`config.mk`:
```
export PLATFORM = ihp-sg13g2
export DESIGN_NAME = datapath_controller
export DESIGN_NICKNAME = d
export VERILOG_FILES = /design/src/rtl/datapath_ctrl_pkg.sv /design/src/rtl/datapath_ctrl_decode.sv /design/src/rtl/datapath_controller.sv
export SDC_FILE = /design/constraint.sdc
export NUM_CORES = 1
export LEC_CHECK = 0
export BUFFER_PORTS_ARGS = -buffer_cell sg13g2_buf_2
export CAP_MARGIN = 20
export CORE_AREA = 24 24 125 118
export CTS_CLUSTER_SIZE = 4
export DETAILED_ROUTE_END_ITERATION = 10
export DIE_AREA = 0 0 149 142
export PLACE_DENSITY = 0.83
export RECOVER_POWER = 50
export SYNTH_ARGS = -nofsm -noshare
export SYNTH_HDL_FRONTEND = slang
export SYNTH_SLANG_ARGS = --single-unit
```
`constraint.sdc`:
```
create_clock -name clk -period 1.7 [get_ports clk]
set_clock_uncertainty 0.2 [all_clocks]
set_input_delay 0.255 -clock clk [delete_from_list [all_inputs] [get_ports clk]]
set_output_delay 0.255 -clock clk [all_outputs]
set_load 0.02 [all_outputs]
```
`src/rtl/datapath_ctrl_pkg.sv`:
```
// Shared types and field positions for the datapath sequencer.
// Imported by the decoder and the controller top.
package datapath_ctrl_pkg;

  typedef enum logic [2:0] {
    OP_ADD  = 3'b000,
    OP_SUB  = 3'b001,
    OP_EQ   = 3'b010,
    OP_AND  = 3'b011,
    OP_MOV  = 3'b100,
    OP_LOAD = 3'b101,
    OP_OUT  = 3'b110,
    OP_NOP  = 3'b111
  } opcode_e;

  typedef enum logic [1:0] {
    ST_IDLE   = 2'd0,
    ST_ISSUE  = 2'd1,
    ST_COMMIT = 2'd2
  } state_e;

  localparam int COND_BIT = 15;
  localparam int OPC_MSB  = 14;
  localparam int OPC_LSB  = 12;
  localparam int WA_MSB   = 11;
  localparam int WA_LSB   = 8;
  localparam int RAA_MSB  = 7;
  localparam int RAA_LSB  = 4;
  localparam int RAB_MSB  = 3;
  localparam int RAB_LSB  = 0;

  localparam int CTRL_OUT_EN  = 0;
  localparam int CTRL_WSRC_IN = 1;

endpackage

```
`src/rtl/datapath_ctrl_decode.sv`:
```
// Combinational opcode decode: ALU op, write/flag classes, Ctrl bits and InPort select.
// Ctrl[0] is reported for OUT here; the controller restricts it to COMMIT.
module datapath_ctrl_decode
  import datapath_ctrl_pkg::*;
(
  input  logic [2:0] opc,
  input  logic [2:0] rab_lo,
  output logic [2:0] op,
  output logic       writes,
  output logic       sets_flag,
  output logic [7:0] ctrl,
  output logic [3:0] sel
);

  always_comb begin
    op        = opc;
    writes    = 1'b0;
    sets_flag = 1'b0;
    ctrl      = '0;
    sel       = '0;
    case (opcode_e'(opc))
      OP_ADD, OP_SUB: begin
        writes    = 1'b1;
        sets_flag = 1'b1;
      end
      OP_AND, OP_MOV: writes = 1'b1;
      OP_EQ:          sets_flag = 1'b1;
      OP_LOAD: begin
        // InPort byte passes through the ALU as a MOV into WA
        writes             = 1'b1;
        op                 = OP_MOV;
        sel                = {1'b0, rab_lo};
        ctrl[CTRL_WSRC_IN] = 1'b1;
      end
      OP_OUT: begin
        op                = OP_MOV;
        ctrl[CTRL_OUT_EN] = 1'b1;
      end
      default: ;
    endcase
  end

endmodule

```
`src/rtl/datapath_controller.sv`:
```
// Three-state sequencer (IDLE -> ISSUE -> COMMIT) turning 16-bit instructions into
// register-file/ALU controls, with a sticky flag for predicated execution.
module datapath_controller
  import datapath_ctrl_pkg::*;
#(
  parameter int INSTR_W = 16,
  parameter int CNT_W   = 16
) (
  input  logic               clk,
  input  logic               rst,
  input  logic               instr_valid,
  input  logic [INSTR_W-1:0] instr,
  output logic               instr_ready,
  input  logic               Flag,
  output logic [2:0]         Op,
  output logic [3:0]         RAA,
  output logic [3:0]         RAB,
  output logic [3:0]         WA,
  output logic               Wen,
  output logic [3:0]         Sel,
  output logic [7:0]         Ctrl,
  output logic               flag_q,
  output logic [CNT_W-1:0]   retired,
  output logic [CNT_W-1:0]   squashed
);

  state_e             state_q, state_d;
  logic [INSTR_W-2:0] instr_p0;
  logic               squash_p0;
  logic               hs;

  logic [2:0] dec_op;
  logic       dec_writes;
  logic       dec_sets_flag;
  logic [7:0] dec_ctrl;
  logic [3:0] dec_sel;

  assign hs = instr_valid && instr_ready;

  datapath_ctrl_decode u_decode (
    .opc       (instr_p0[OPC_MSB:OPC_LSB]),
    .rab_lo    (instr_p0[RAB_LSB+2:RAB_LSB]),
    .op        (dec_op),
    .writes    (dec_writes),
    .sets_flag (dec_sets_flag),
    .ctrl      (dec_ctrl),
    .sel       (dec_sel)
  );

  always_ff @(posedge clk) begin
    if (rst) state_q <= ST_IDLE;
    else     state_q <= state_d;
  end

  // Handshake boundary: instruction word captured, predicate resolved against flag_q now
  always_ff @(posedge clk) begin
    if (hs) instr_p0 <= instr[INSTR_W-2:0];
  end

  always_ff @(posedge clk) begin
    if (rst)     squash_p0 <= 1'b0;
    else if (hs) squash_p0 <= instr[COND_BIT] && !flag_q;
  end

  // Commit boundary: flag capture and retirement accounting
  always_ff @(posedge clk) begin
    if (rst) begin
      flag_q   <= 1'b0;
      retired  <= '0;
      squashed <= '0;
    end else if (state_q == ST_COMMIT) begin
      if (squash_p0) begin
        squashed <= squashed + CNT_W'(1);
      end else begin
        retired <= retired + CNT_W'(1);
        if (dec_sets_flag) flag_q <= Flag;
      end
    end
  end

  always_comb begin
    state_d     = state_q;
    instr_ready = 1'b0;
    Op          = '0;
    RAA         = '0;
    RAB         = '0;
    WA          = '0;
    Wen         = 1'b0;
    Sel         = '0;
    Ctrl        = '0;
    case (state_q)
      ST_IDLE: begin
        instr_ready = 1'b1;
        if (instr_valid) state_d = ST_ISSUE;
      end
      ST_ISSUE, ST_COMMIT: begin
        Op                 = dec_op;
        RAA                = instr_p0[RAA_MSB:RAA_LSB];
        RAB                = instr_p0[RAB_MSB:RAB_LSB];
        WA                 = instr_p0[WA_MSB:WA_LSB];
        Sel                = dec_sel;
        Ctrl[CTRL_WSRC_IN] = dec_ctrl[CTRL_WSRC_IN] && !squash_p0;
        if (state_q == ST_ISSUE) begin
          state_d = ST_COMMIT;
        end else begin
          // rst in COMMIT aborts the instruction before its strobes reach the datapath
          Wen               = dec_writes && !squash_p0 && !rst;
          Ctrl[CTRL_OUT_EN] = dec_ctrl[CTRL_OUT_EN] && !squash_p0 && !rst;
          state_d           = ST_IDLE;
        end
      end
      default: state_d = ST_IDLE;
    endcase
  end

endmodule

```
==> results.txt <==
The flow ran to the end, and the final reports show no timing, DRC or antenna violations. STA classifies the critical path startpoint as a flip-flop. The smallest clock period supported by the final layout is computed as 1.653 ns. After floorplanning, the core was sized to cover 0.009145 mm2. On the worst path, the slowest cell contributes a delay of 0.25 ns. Leakage power figure: 215.5 nW. The logs give 0 for the total of max-cap violations and 0% for the Metal4 track demand over resource in global routing.

The layer flagged by global routing as most heavily used is Metal2. After legalization and detailed placement, the total HPWL measured 8072 um. The number of warnings reported in the yosys synthesis log was 1; the complex-gate fraction of the synthesized area was 5.025%. Row generation in the floorplan step produced 24 rows. The number of buffers created by CTS was 9; the number of antenna violations at the first check in global routing was 0.

The multiplexer share of the synthesized area came out at 8.375%. Maximum fanout encountered on the critical timing path: 6. Power spread over the standard cell area amounts to 390.0 mW/mm2. Counting every instance in the synthesized netlist gives 269.

For this run, design rule violations remaining after detail routing come to 0. The total vias in the final route came out at 2295. The run gives 0.5240 as the final weighted congestion of routability-driven global placement.

Of all cell types, the one taking the most synthesized area is sg13g2_dfrbpq_1. STA puts the critical path data required time at 1.24 ns. The data arrival time at the worst-slack endpoint was 1.20 ns; the combined flip-flop and latch cell area was 0.002500 mm2.

The final number of hold-violating endpoints was 0; the initial DRC count was 218. Using the TritonRoute via totals, the vias-per-cell ratio works out to 5.362. Summed over all failing endpoints, the final setup total negative slack is 0 ns. In the global route stage, Metal2 resource usage came out at 18.60%. The count of cell types in the netlist was 31. The path type of the worst min-delay path was in -> reg. The total number of tap cells is 0. Walking the worst path, the cells encountered are xor2_1 -> buf_1 -> and3_1 -> and2_1 -> buf_2. After layout, the worst path uses 97.25% of the clock period. For the final number of max-transition violations, the log shows 0. The synthesized netlist devotes 4.568% of its cell area to XOR and XNOR gates. For the number of global-route vias before repair, the log shows 2277.

The mean cell area of the mapped netlist was 17.72 um2. The number of antenna cells inserted is 0. In this run the deepest clock path goes through 2 buffers.

The initial core utilization was 52.12%. The run gives 82 as the I/O pin count. From left edge to right edge, the die measures 149 um. For the netlist area before placement, the log shows 0.004766 mm2.

By area the synthesized netlist is led by sg13g2_dfrbpq_1, sg13g2_mux2_1, sg13g2_nor2_1, sg13g2_and2_1, sg13g2_xnor2_1. The height of the die is 142 um. Of the synthesized area, sequential elements account for 52.42%. After clock tree synthesis, the clock-pin slew on the worst setup and hold paths is 0.05 ns. The first global-routing pass estimated 15160 um of wire. The clock drives 51 sinks. Global routing consumed, over all layers together, 6.546% of the routing resources. The setup path with the least slack is of type reg -> out.

The ratio of cells with drive above 1 in the final layout was 12.62%; the slew at the pin closest to its max-slew limit was 0.3817 ns. Layout overhead on the synthesized area: 29.16%. The deepest level of the CTS H-tree came out at 3.

TritonCTS built the clock tree. The synthesized design contains 51 register bits. The maximum operating frequency is 0.6049 GHz, and the total congestion overflow is 0. By area, the combinational part of the netlist is dominated by simple AND/OR/NAND/NOR gates.

The root buffer cell chosen for the clock tree is sg13g2_buf_4. Entering global routing, the biggest net connects 9 pins. The run gives 4 as the count of TritonRoute iterations in the first routing pass. In the final layout, the multi-input gates occupy 0.002001 mm2.

The insertion delay to the later sink of the worst-skew pair was 0.23 ns. The final count of negative-setup-slack endpoints is 0. For the max-fanout violation count, the log shows 0. The floorplan step defined a die boundary enclosing 0.02116 mm2.

The run gives 474 as the number of fill cells. The logs give 8.762% for the global-route track usage on Metal3 and 84.78% for the worst slew margin relative to its limit. After synthesis, the largest area contributor takes up 52.42% of total cell area. For this design, the slowest cell found on the critical path is sg13g2_dfrbpq_1. In the final design database the tool counted 445 nets.

Dividing the detail-routed wire length by the instance count gives 23.74 um. The count of input and output buffers is 74. Summing the areas of all and, or, nand and nor instances in the mapped netlist gives 24.36% of the synthesized area. Once layout is complete, the utilization of the core stands at 67.32%. The logs give 0 for the count of antenna-violating nets left after detailed routing and 7.281 mV for the worst vdd rail ir drop. The endpoint class of the critical path is an output port. Summed over all layers, the routed wires come to 10160 um.
==> Yosys cell counts (all sizes together) <==
master  number
a21o         1
nand3b       4
tiehi        1
nor2b        8
or3          6
nand3       12
and3         2
nor3         5
mux2        22
dfrbpq      51
xnor2       11
o21ai       11
nor4         8
or2          1
and4         3
or4          3
xor2         4
nand2        9
tielo        1
nor2        28
nand4        8
and2        20
inv         12
nand2b       3
buf         21
a21oi       14
==> where the power goes <==
part	internal (mW)	total (mW)	switching (mW)
logic	0.111	0.225	0.113
clock network	0.204	0.462	0.258
registers	1.68	1.71	0.0316
total	2.00	2.40	0.403
==> final cells by class <==
cell class | instances | share of cell area, %
clock buffers | 9 | 2.122
clock inverters | 5 | 0.4421
inverters | 12 | 1.061
repair buffers | 110 | 16.42
tie cells | 58 | 6.838
flip-flops and latches | 51 | 40.61
multi-input cells | 183 | 32.51
==> kinds of logic after synthesis <==
family,Yosys count
xor gates and xnor gates,15
muxes,22
and+or+nand+nor,120
buffers and inverters,33
DFF,51
AOI/OAI and AO/OA,26
other,2
==> flip-flops by register name, indices dropped and copies added (netlist names) <==
| signal | count |
|---|---|
| retired | 16 |
| flag_q | 1 |
| instr_p0 | 15 |
| squash_p0 | 1 |
| squashed | 16 |
| state_q | 2 |
==> per-layer routing <==
| metal | up-vias | wire length (um) |
|---|---|---|
| Metal1 | 1209 | - |
| Metal2 | 1032 | 6005 |
| Metal3 | 54 | 3823 |
| Metal4 | 0 | 332 |
| Metal5 | - | 0 |
==> placed cells by master (no fill, tap or decap), types with 2 or more instances in the layout <==
cell                   n
sg13g2_buf_1          53
sg13g2_tiehi          51
sg13g2_dfrbpq_1       50
sg13g2_buf_2          42
sg13g2_nor2_1         28
sg13g2_mux2_1         22
sg13g2_and2_1         20
sg13g2_inv_1          17
sg13g2_dlygate4sd3_1  15
sg13g2_a21oi_1        14
sg13g2_nand3_1        12
sg13g2_o21ai_1        11
sg13g2_xnor2_1        11
sg13g2_nand2_1         9
sg13g2_buf_4           9
sg13g2_nor2b_1         8
sg13g2_nand4_1         8
sg13g2_nor4_1          7
sg13g2_tielo           7
sg13g2_or3_1           6
sg13g2_xor2_1          4
sg13g2_nand3b_1        4
sg13g2_nor3_1          4
sg13g2_nand2b_1        3
sg13g2_or4_1           3
sg13g2_and4_1          3
sg13g2_and3_1          2
==> per-stage QoR <==
step | worst slack [ns] | area, um2 | hold slack, ns | power [mW] | std cells
detailed placement | 0.2427 | 5815 | 0.1124 | 1.932 | 397
finish | 0.04673 | 6156 | 0.02022 | 2.401 | 428
floorplan | 0.3783 | 5173 | 0.09610 | 1.860 | 325
CTS | 0.07645 | 6037 | 0.0001739 | 2.401 | 416
global route | -0.04619 | 6156 | 0.004667 | 2.503 | 428
global placement | 0.3220 | 5815 | 0.1088 | 1.924 | 397
==> worst max-delay path, delay by kind of cell (launching register included) <==
kind / cells / cell delay, ns
buffers and inverters: 2 / 0.22
xor gates and xnor gates: 1 / 0.20
DFF: 1 / 0.25
and+or+nand+nor: 2 / 0.30
==> path summary, 6_finish.rpt <==
kind | startpoint | to | slack (ns) | cells past startpoint
setup reg to reg | state_q[0] | retired[12] | 0.19 | 5
setup / recovery | state_q[0] | Sel[0] | 0.05 | 5
hold reg to reg | state_q[1] | state_q[1] | 0.10 | 1
hold / removal | instr[15] | squash_p0 | 0.02 | 3
==> timing repair <==
item,CTS,global route
pin swaps,1,0
setup endpoints to repair,1,1
resized for setup,0,2
setup buffers,2,0
hold endpoints to repair,3,12
hold buffers,3,12
(Power assumes the default switching activity.)
